$ cat config.mk
export PLATFORM = ihp-sg13g2
export DESIGN_NAME = flash_burst_reader
export DESIGN_NICKNAME = d
export VERILOG_FILES = /design/src/rtl/flash_burst_reader.sv
export SDC_FILE = /design/constraint.sdc
export NUM_CORES = 1
export LEC_CHECK = 0
export BUFFER_PORTS_ARGS = -buffer_cell sg13g2_buf_2
export CAP_MARGIN = 15
export CORE_MARGIN = 24
export CORE_UTILIZATION = 30
export DETAILED_ROUTE_END_ITERATION = 16
export PLACE_DENSITY = 0.45
export SLEW_MARGIN = 20
export SYNTH_ARGS = -nofsm -noshare
export SYNTH_HDL_FRONTEND = slang
export SYNTH_SLANG_ARGS = --single-unit
export TNS_END_PERCENT = 10
$ cat constraint.sdc
create_clock -name clk -period 2.1 [get_ports clk]
set_clock_uncertainty 0.1 [all_clocks]
set_input_delay 0.42 -clock clk [delete_from_list [all_inputs] [get_ports clk]]
set_output_delay 0.42 -clock clk [all_outputs]
set_load 0.005 [all_outputs]
$ cat src/rtl/flash_burst_reader.sv
// SPI (mode 3) flash burst reader: issues READ/FAST_READ with a start
// address and streams back req_len words through a valid/ready port.
module flash_burst_reader #(
    parameter int ADDR_W       = 24,
    parameter int WORD_W       = 32,
    parameter int MAX_WORDS    = 16,
    parameter int DUMMY_CYCLES = 8,
    parameter int CLK_DIV      = 1,
    parameter int CSH_CYCLES   = 2,
    parameter int LEN_W        = $clog2(MAX_WORDS + 1)
) (
    input  logic              clk,
    input  logic              rst,
    input  logic              req_start,
    input  logic [ADDR_W-1:0] req_addr,
    input  logic [LEN_W-1:0]  req_len,
    input  logic              req_fast,
    input  logic              abort,
    output logic              busy,
    output logic [WORD_W-1:0] rd_data,
    output logic              rd_valid,
    input  logic              rd_ready,
    output logic              rd_last,
    output logic              rd_done,
    output logic              rd_err,
    output logic              spi_clk,
    output logic              spi_sel,
    output logic              spi0,
    input  logic              spi1
);

    localparam int MAXB0 = (ADDR_W > WORD_W) ? ADDR_W : WORD_W;
    localparam int MAXB1 = (MAXB0 > DUMMY_CYCLES) ? MAXB0 : DUMMY_CYCLES;
    localparam int MAXB  = (MAXB1 > 8) ? MAXB1 : 8;
    localparam int BIT_W = $clog2(MAXB);
    localparam int DIV_W = (CLK_DIV > 1) ? $clog2(CLK_DIV) : 1;
    localparam int CSH_W = (CSH_CYCLES > 1) ? $clog2(CSH_CYCLES) : 1;
    localparam int TX_W  = 8 + ADDR_W;

    typedef enum logic [2:0] {
        IDLE, CMD, ADDR, DUMMY, DATA, HOLD, CSH
    } state_t;

    state_t             state, state_nx;
    logic [DIV_W-1:0]   div_cnt;
    logic [BIT_W-1:0]   bit_cnt;
    logic [LEN_W-1:0]   word_cnt;
    logic [LEN_W-1:0]   len_q;
    logic [CSH_W-1:0]   csh_cnt;
    logic [TX_W-1:0]    tx_sr;
    logic [WORD_W-2:0]  rx_sr;
    logic               fast_q;
    logic               err_q;

    logic active, tick, last_bit, burst_fin, hold_now;
    logic rise_ev, fall_ev, csh_done, len_ok, sel_up;
    int   phase_last;

    assign busy     = (state != IDLE);
    assign tick     = (int'(div_cnt) == CLK_DIV - 1);
    assign csh_done = (int'(csh_cnt) >= CSH_CYCLES - 1);
    assign len_ok   = (req_len != '0) && (int'(req_len) <= MAX_WORDS);

    // State register
    always_ff @(posedge clk) begin
        if (rst) state <= IDLE;
        else     state <= state_nx;
    end

    // SCK event decode and next-state selection
    always_comb begin
        state_nx   = state;
        active     = (state == CMD) || (state == ADDR) || (state == DUMMY) || (state == DATA);
        phase_last = WORD_W - 1;
        case (state)
            CMD:     phase_last = 7;
            ADDR:    phase_last = ADDR_W - 1;
            DUMMY:   phase_last = DUMMY_CYCLES - 1;
            default: phase_last = WORD_W - 1;
        endcase
        last_bit  = (int'(bit_cnt) == phase_last);
        burst_fin = (state == DATA) && (word_cnt == len_q);
        // a new word may only start once the previous one is taken (or being taken now)
        hold_now  = (state == DATA) && (bit_cnt == '0) && (word_cnt != '0) && !burst_fin
                    && rd_valid && !rd_ready;
        rise_ev   = active && tick && !spi_clk;
        fall_ev   = active && tick && spi_clk && !burst_fin && !hold_now;
        sel_up    = (state == DATA) && tick && spi_clk && burst_fin;
        case (state)
            IDLE:    if (req_start && len_ok) state_nx = CMD;
            CMD:     if (rise_ev && last_bit) state_nx = ADDR;
            ADDR:    if (rise_ev && last_bit) state_nx = fast_q ? DUMMY : DATA;
            DUMMY:   if (rise_ev && last_bit) state_nx = DATA;
            DATA: begin
                if (sel_up)                         state_nx = CSH;
                else if (tick && spi_clk && hold_now) state_nx = HOLD;
            end
            HOLD:    if (rd_ready) state_nx = DATA;
            CSH:     if (csh_done && (!rd_valid || rd_ready)) state_nx = IDLE;
            default: state_nx = IDLE;
        endcase
        if (state != IDLE && abort) state_nx = CSH;
    end

    // Datapath: SCK divider, shifters, counters, output word buffer
    always_ff @(posedge clk) begin
        if (rst) begin
            div_cnt  <= '0;
            bit_cnt  <= '0;
            word_cnt <= '0;
            len_q    <= '0;
            csh_cnt  <= '0;
            tx_sr    <= '0;
            rx_sr    <= '0;
            fast_q   <= 1'b0;
            err_q    <= 1'b0;
            spi_clk  <= 1'b1;
            spi_sel  <= 1'b1;
            spi0     <= 1'b0;
            rd_data  <= '0;
            rd_valid <= 1'b0;
            rd_last  <= 1'b0;
            rd_done  <= 1'b0;
            rd_err   <= 1'b0;
        end else begin
            rd_done <= 1'b0;
            rd_err  <= 1'b0;
            if (state == IDLE) begin
                div_cnt  <= '0;
                bit_cnt  <= '0;
                word_cnt <= '0;
                csh_cnt  <= '0;
                if (req_start) begin
                    if (len_ok) begin
                        spi_sel <= 1'b0;
                        tx_sr   <= {(req_fast ? 8'h0B : 8'h03), req_addr};
                        len_q   <= req_len;
                        fast_q  <= req_fast;
                        err_q   <= 1'b0;
                    end else begin
                        rd_done <= 1'b1;
                        rd_err  <= 1'b1;
                    end
                end
            end else if (abort) begin
                spi_clk  <= 1'b1;
                spi_sel  <= 1'b1;
                rd_valid <= 1'b0;
                rd_last  <= 1'b0;
                err_q    <= 1'b1;
                div_cnt  <= '0;
                if (state != CSH) csh_cnt <= '0;
            end else begin
                if (active) div_cnt <= tick ? '0 : div_cnt + 1'b1;
                else        div_cnt <= '0;

                if (fall_ev) begin
                    spi_clk <= 1'b0;
                    if (state == CMD || state == ADDR) begin
                        spi0  <= tx_sr[TX_W-1];
                        tx_sr <= tx_sr << 1;
                    end else begin
                        spi0 <= 1'b0;
                    end
                end

                if (rise_ev) begin
                    spi_clk <= 1'b1;
                    bit_cnt <= last_bit ? '0 : bit_cnt + 1'b1;
                    if (state == DATA) begin
                        rx_sr <= (WORD_W-1)'({rx_sr, spi1});
                        if (last_bit) word_cnt <= word_cnt + 1'b1;
                    end
                end

                if (sel_up) begin
                    spi_sel <= 1'b1;
                    csh_cnt <= '0;
                end

                if (state == CSH) begin
                    if (csh_done && (!rd_valid || rd_ready)) begin
                        rd_done <= 1'b1;
                        rd_err  <= err_q;
                        spi0    <= 1'b0;
                    end else if (!csh_done) begin
                        csh_cnt <= csh_cnt + 1'b1;
                    end
                end

                // completed word wins over a same-cycle handshake: no bubble
                if (rise_ev && state == DATA && last_bit) begin
                    rd_data  <= {rx_sr, spi1};
                    rd_valid <= 1'b1;
                    rd_last  <= (word_cnt + 1'b1 == len_q);
                end else if (rd_valid && rd_ready) begin
                    rd_valid <= 1'b0;
                    rd_last  <= 1'b0;
                end
            end
        end
    end

endmodule

## Word-level counts from Yosys, hierarchy flattened

Cells that the tools add are included.

- Add/sub/neg operators: 4
- Reductions and logical operators: 61
- Order comparisons: 2
- Bitwise logic cells: 5
- Equality and inequality tests: 28
- Muxes and demuxes: 55

Operator list:

| operator | count |
|---|---|
| $mux 32 | 6 |
| $mux 1 | 35 |
| $eq 6x32->1 | 1 |
| $mux 3 | 10 |
| $logic_and 1x1->1 | 24 |
| $pmux 3 s7 | 1 |
| $reduce_and 7->1 | 2 |
| $ne 2x1->1 const B | 6 |
| $ne 3x3->1 const B | 4 |
| $reduce_and 3->1 | 4 |
| $reduce_bool 3->1 | 4 |
| $add 5x1->5 const B | 2 |
| $eq 5x5->1 | 2 |
| $pmux 5 s2 | 1 |
| $reduce_bool 5->1 | 2 |
| $eq 3x3->1 const B | 3 |
| $ne 3x1->1 const B | 3 |
| $ne 2x2->1 const B | 4 |
| $reduce_and 2->1 | 4 |
| $reduce_and 4->1 | 2 |
| $eq 3x2->1 const B | 2 |
| $reduce_bool 2->1 | 3 |
| $reduce_or 2->1 | 3 |
| $le 5x5->1 const B | 1 |
| 14 further kinds | 26 |

- Register bits after elaboration: 124
- Output and inout bits: 40
- Logic and storage cells: 174

## Logic depth before layout (Yosys ltp)

Gate-level depths: netlist of the first run.

- Depth after elaboration: 11
- Depth in mapped cells: 10
- Depth with buffers taken out: 8

## Least setup slack after synthesis of the first run

OpenSTA, ideal clock, no wires.

- Path kind: input to register
- Start: input port abort
- End: register rd_data[1]
- Path buffers: 3
- Cell stages on the path: 8
- Setup slack: 0.613 ns
- Required time: 1.872 ns
- Setup time: 0.128 ns
- Data arrival time: 1.258 ns
- Cell sequence: buf_2 -> nor3_2 -> nand3_1 -> buf_1 -> nor3_2 -> buf_2 -> nor2b_1 -> nor3_2

- Word-level cells in the longest chain between the ends: 2

RTL lines:

| element | line | source |
|---|---|---|
| start, declared | 18 | `input logic abort,` |
| $not 1->1 (no line) | n/a |  |
| $reduce_and 3->1 (no line) | n/a |  |
| end signal, assigned | 193 | `rd_data <= {rx_sr, spi1};` |
| end, declared | 20 | `output logic [WORD_W-1:0] rd_data,` |

Every way passes these cells.
A chain may end at the register's enable or synchronous reset.

## Worst setup path after layout of the first run

- Start: register state[1]
- End: output port busy

- Word-level cells in the longest chain between the ends: 1

RTL lines:

| element | line | source |
|---|---|---|
| start, declared | 44 | `state_t state, state_nx;` |
| start signal, assigned | 67 | `else state <= state_nx;` |
| $reduce_bool 3->1 | 59 | `assign busy = (state != IDLE);` |
| end, declared | 19 | `output logic busy,` |

Every way passes these cells.

==> results.sh, run 1 <==
export IMPL_outcome="finished, violations left"
export IMPL_violations="fanout limit"
export IMPL_start_util=0.307
export IMPL_max_slew_margin=0.863
export IMPL_pwr_share_comb=0.146
export IMPL_cp_end_kind="output pin"
export IMPL_ys_types=35
export IMPL_die_w_um=241
export IMPL_htreeDepth=5
export IMPL_via_per_inst=5.51
export IMPL_avgSynthCellArea_um2=16.7
export IMPL_path_delay_family="buffers and inverters"
export IMPL_drt_wl_total_mm=23.4
export IMPL_synthTopCellsByArea="dfrbpq_1, nand2_1, nor2_1"
export IMPL_nWellTaps=0
export IMPL_tightest_slew_ns=0.344
export IMPL_path_class="flop to output pin"
export IMPL_rsz0062_at_grt="no"
export IMPL_core_rowCount=50
export IMPL_cts_tree="done"
export IMPL_path_depth=5
export IMPL_n_fill_cell=2345
export IMPL_sw_frac_of_total=0.221
export IMPL_ys_ff_latch=124
export IMPL_critPathArrivalTime_ns=1.40
export IMPL_cts_setup_buffers=0
export IMPL_cp_required_ns=1.58
export IMPL_dpl_hpwl_mm=17.7
export IMPL_synth_comb_area_leader="simple AND/OR/NAND/NOR gates"
export IMPL_io_buffers=75
export IMPL_core_area_um2=36500
export IMPL_path_buf_inv=3
export IMPL_synthXorXnorAreaFrac=0.0233
export IMPL_cts_hold_buf=0
export IMPL_antenna_cells=0
export IMPL_whs_ns=0.133
export IMPL_cts_buffers=49
export IMPL_post_route_min_period_ns=1.92
export IMPL_slowest_stage="dfrbpq_1"
export IMPL_synthesis_area_um2=11200
export IMPL_cts_sinks=124
export IMPL_ant_nets=0
export IMPL_grt_pass1_vias=5614
export IMPL_worst_r2r_path_depth=8
export IMPL_crit_chain="or2_1 > nor2_2 > inv_2 > buf_1 > buf_2"
export IMPL_drtIter0Drc=296
export IMPL_clkTransAtPathRegs_ns=0.02
export IMPL_yosysTopAreaCellShare=0.543
export IMPL_power_density_nw_per_um2=555
export IMPL_io_pins=76
export IMPL_ys_seq_area_frac=0.543
export IMPL_drv_fanout=1
export IMPL_synth_cells=669
export IMPL_p_int_mw=6.18
export IMPL_grtUsageTotal=0.0546
export IMPL_worst_setup_path_start_kind="flop"
export IMPL_worst_path_max_fanout=8
export IMPL_grt_max_degree=17
export IMPL_min_path_cells=3
export IMPL_p_switching_mw=1.75
export IMPL_seq_power_share=0.456
export IMPL_slew_violations=0
export IMPL_yosys_warnings=1
export IMPL_synth_simple_area_share=0.275
export IMPL_die_y_um=241
export IMPL_first_pass_iters=4
export IMPL_synthFlopType="dfrbpq_1"
export IMPL_tns_ns=0
export IMPL_leakage_nw=1450
export IMPL_die_area_um2=58100
export IMPL_drc=0
export IMPL_max_freq_ghz=0.522
export IMPL_clk_path_buf_depth=3
export IMPL_antenna_found_initial=0
export IMPL_synth_compound_area_frac=0.105
export IMPL_place_ws_ns=0.256
export IMPL_synth_top_area_cell="dfrbpq_1"
export IMPL_cts_resized=0
export IMPL_gp_congestion=0.486
export IMPL_hold_class="primary input to flop"
export IMPL_layout_area_overhead_vs_synth_pct=27.7
export IMPL_clk_latency_ns=0.37
export IMPL_finalHoldViolations=0
export IMPL_gr_total_overflow=0
export IMPL_vdd_ir_drop_max_uv=11200
export IMPL_muxShareOfSynthArea=0
export IMPL_cts_root_buf="buf_8"
export IMPL_multiInputGateArea_um2=4520
export IMPL_vias=5151
export IMPL_nNetsFinal=969
export IMPL_p_clk_frac=0.398
export IMPL_finalSetupViolCount=0
export IMPL_drive_gt1_frac=0.159
export IMPL_routedWlPerCell_um=25.0
export IMPL_fin_crit_sh=0.912
export IMPL_regArea_um2=6070
export IMPL_grt_pass1_wl_mm=36.8
export IMPL_worst_path_largest_cell_delay_ns=0.25
export IMPL_post_route_worst_setup_slack_ns=0.184
export IMPL_cap_violations=0
-- power groups by stage --
stage | registers (mW) | logic [mW] | clock network, mW
after CTS | 3.62 | 1.17 | 3.22
after floorplan | 3.59 | 0.878 | 0
after global placement | 3.64 | 1.15 | 0
after global routing | 3.64 | 1.33 | 3.35
final | 3.62 | 1.15 | 3.16
after detailed placement | 3.64 | 1.17 | 0
-- stage by stage --
stage	util	power, mW	cells	instance area (µm²)
floorplan	-	4.47	792	12100
finish	0.392	7.93	935	14300
detailed placement	0.350	4.81	882	12800
CTS	0.392	8.01	935	14300
global route	0.392	8.32	935	14300
global placement	0.350	4.79	882	12800
-- cell usage in the layout, fill, tap and decap left out, types with 2 or more instances in the layout --
master    netlist  final
a21o_1          6      6
a21oi_1        55     55
a221oi_1       28     28
a22oi_1         8      8
and2_1         26     26
and3_1          4      4
and4_1          2      2
buf_1          33     70
buf_16          0     16
buf_2          19     78
buf_8           4     33
dfrbpq_1      124    124
inv_1           7     11
nand2_1        92     92
nand2b_1        7      7
nand3_1        18     18
nand3b_1        2      2
nand4_1         5      5
nor2_1         78     78
nor2_2          2      2
nor2b_1        32     32
nor3_1         52     52
nor3_2         13     13
nor4_1          4      4
nor4_2          4      4
o21ai_1        12     12
or2_1           5      5
or4_1           2      2
tiehi           1    124
xnor2_1         6      6
xor2_1         12     12
-- cells in the mapped netlist (2+ instances only) --
cell type and count:
nor2_2 2, a22oi_1 8, nand4_1 5, a21o_1 6, nor4_2 4, or4_1 2, o21ai_1 12, nand2_1 92
a221oi_1 28, buf_4 2, nor4_1 4, buf_8 4, nor3_2 13, buf_2 19, xor2_1 12, nand3_1 18
xnor2_1 6, nand2b_1 7, nor2b_1 32, and2_1 26, buf_1 33, and4_1 2, inv_1 7, nor2_1 78
and3_1 4, or2_1 5, dfrbpq_1 124, nand3b_1 2, a21oi_1 55, nor3_1 52
-- state kept, by name, indices dropped and copies added (netlist names) --
name and count:
tx_sr 32, rd_done 1, word_cnt 5, fast_q 1, rd_data 32, bit_cnt 5, err_q 1, div_cnt 1
spi_clk 1, rd_err 1, spi_sel 1, csh_cnt 1, spi0 1, rx_sr 31, state 3, rd_valid 1
len_q 5, rd_last 1
-- cells by family (layout without fill, tap and decap cells) --
family                 after synthesis  in the layout
AND/OR/NAND/NOR                    350            350
flip-flops                         124            124
AO/OA/AOI/OAI                      109            109
buffers and inverters               66            209
XOR/XNOR                            18             18
other                                2            125
-- worst paths after layout --
path / from / endpoint / slack (ns)
worst max-delay path: state[1]$_SDFFE_PP0P_ / busy / 0.18
worst min-delay path: spi1 / rx_sr[0]$_SDFFE_PP0P_ / 0.13
worst max register to register: state[0]$_SDFFE_PP0P_ / tx_sr[8]$_SDFFE_PP0P_ / 0.35
worst min register to register: err_q$_SDFFE_PP0P_ / err_q$_SDFFE_PP0P_ / 0.19
-- per-layer routing --
layer	part of all wire	vias to the layer above	wire length, µm	GRT usage
Metal1	-	2790	-	-
Metal5	0	-	0	0
Metal3	0.48	55	11200	0.0955
Metal4	0.012	0	270	0
Metal2	0.51	2306	11900	0.126
-- area by class of cell --
class | instances | area share
Clock buffer | 49 | 0.105
Clock inverter | 4 | 0.00152
Inverter | 8 | 0.00317
Multi-Input combinational cell | 477 | 0.316
Sequential cell | 124 | 0.425
Tie cell | 125 | 0.0635
Timing Repair Buffer | 148 | 0.0851
-- tightest hold or removal path, stage by stage --
cell and delay (ns):
buf_2 0.06, nand2_1 0.03, a21oi_1 0.05
No activity file was read; power rests on OpenSTA's default activity.
==> run 2, diff against run 1 <==
==> constraint.sdc (replaced) <==
create_clock -name clk -period 2.15 [get_ports clk]
set_clock_uncertainty 0.1 [all_clocks]
set_input_delay 0.43 -clock clk [delete_from_list [all_inputs] [get_ports clk]]
set_output_delay 0.43 -clock clk [all_outputs]
set_load 0.005 [all_outputs]
==> results.sh, run 2 (synthesized netlist as in run 1, its figures left out) <==
export IMPL_io_pins=76
export IMPL_path_delay_family="buffers and inverters"
export IMPL_grtUsageTotal=0.0548
export IMPL_nNetsFinal=971
export IMPL_core_area_um2=36500
export IMPL_leakage_nw=1450
export IMPL_layout_common_cells="dfrbpq_1, tiehi, nand2_1, nor2_1, buf_2"
export IMPL_ant_nets=0
export IMPL_cp_required_ns=1.62
export IMPL_worst_path_largest_cell_delay_ns=0.24
export IMPL_critPathArrivalTime_ns=1.38
export IMPL_nWellTaps=0
export IMPL_gr_total_overflow=0
export IMPL_gp_congestion=0.486
export IMPL_cts_tree="done"
export IMPL_drt_wl_total_mm=23.5
export IMPL_fin_util=0.394
export IMPL_slowest_stage="dfrbpq_1"
export IMPL_core_rowCount=50
export IMPL_cts_resized=0
export IMPL_cts_root_buf="buf_8"
export IMPL_worst_setup_path_start_kind="flop"
export IMPL_tns_ns=0
export IMPL_place_ws_ns=0.311
export IMPL_antenna_found_initial=0
export IMPL_first_pass_iters=4
export IMPL_io_buffers=75
export IMPL_die_area_um2=58100
export IMPL_cts_hold_buf=0
export IMPL_die_y_um=241
export IMPL_cts_sinks=124
export IMPL_post_route_worst_setup_slack_ns=0.245
export IMPL_drc=0
export IMPL_slew_violations=0
export IMPL_clk_path_buf_depth=3
export IMPL_cp_end_kind="output pin"
export IMPL_path_buf_inv=3
export IMPL_grt_max_degree=17
export IMPL_finalSetupViolCount=0
export IMPL_die_w_um=241
export IMPL_cts_buffers=49
export IMPL_max_slew_margin=0.841
export IMPL_via_per_inst=5.50
export IMPL_path_class="flop to output pin"
export IMPL_stdcell_count=937
export IMPL_clk_latency_ns=0.37
export IMPL_post_route_min_period_ns=1.91
export IMPL_outcome="finished, violations left"
export IMPL_placed_area_um2=12800
export IMPL_dpl_cell_count=884
export IMPL_htreeDepth=5
export IMPL_vias=5153
export IMPL_grt_pass1_vias=5583
export IMPL_violations="fanout limit"
export IMPL_cap_violations=0
export IMPL_power_density_nw_per_um2=541
export IMPL_design_area_um2=14400
export IMPL_drv_fanout=1
export IMPL_worst_path_max_fanout=8
export IMPL_largestRegisters="rd_data x32, tx_sr x32, rx_sr x31"
export IMPL_antenna_cells=0
export IMPL_drive_gt1_frac=0.161
export IMPL_layout_area_overhead_vs_synth_pct=28.2
export IMPL_cts_setup_buffers=0
export IMPL_grt_pass1_wl_mm=36.9
export IMPL_clkTransAtPathRegs_ns=0.02
export IMPL_start_util=0.307
export IMPL_dpl_hpwl_mm=17.7
export IMPL_max_freq_ghz=0.525
export IMPL_total_power_mw=7.77
export IMPL_crit_chain="or2_1 > nor2_2 > inv_2 > buf_1 > buf_2"
export IMPL_vdd_ir_drop_max_uv=10200
export IMPL_whs_ns=0.138
export IMPL_drtIter0Drc=212
export IMPL_finalHoldViolations=0
export IMPL_tightest_slew_ns=0.400
export IMPL_rsz0062_at_grt="no"
export IMPL_routedWlPerCell_um=25.1
export IMPL_hold_class="primary input to flop"
export IMPL_fin_crit_sh=0.886
[run 2: cell count changes in the layout (fill, tap and decap cells not counted), sizes merged]
cell,previous run,this run
buf,197,199
[run 2: layout make-up]
type / count / area [µm²]
Clock buffer: 49 / 1500
Clock inverter: 4 / 21.8
Tie cell: 125 / 907
Fill cell: 2328 / 22100
Timing Repair Buffer: 150 / 1280
Multi-Input combinational cell: 477 / 4520
Sequential cell: 124 / 6070
Inverter: 8 / 45.4
[run 2: path summary, 6_finish.rpt]
check,start,to,slack [ns],depth (start not counted)
setup / recovery,state[1]$_SDFFE_PP0P_,busy,0.24,5
hold / removal,spi1,rx_sr[0]$_SDFFE_PP0P_,0.14,3
setup reg to reg,state[0]$_SDFFE_PP0P_,tx_sr[11]$_SDFFE_PP0P_,0.42,8
hold reg to reg,err_q$_SDFFE_PP0P_,err_q$_SDFFE_PP0P_,0.19,2
[run 2: worst reg2reg max path, stage by stage, from the launching register on]
cell      delay (ns)
dfrbpq_1        0.24
buf_1           0.16
nor2b_1         0.18
nor2_1          0.09
or4_1           0.29
buf_2           0.15
buf_1           0.16
a221oi_1        0.17
nor3_1          0.06
[run 2: power by group]
group / switching, mW / internal (mW)
logic: 0.739 / 0.400
clock network: 0.893 / 2.21
registers: 0.0961 / 3.43
total: 1.73 / 6.04
[run 2: per-layer routing]
metal,up-vias,routed length [µm],track usage
Metal3,75,11000,0.0950
Metal4,5,643,0
Metal1,2792,-,-
Metal2,2281,11900,0.127
Metal5,-,18,0
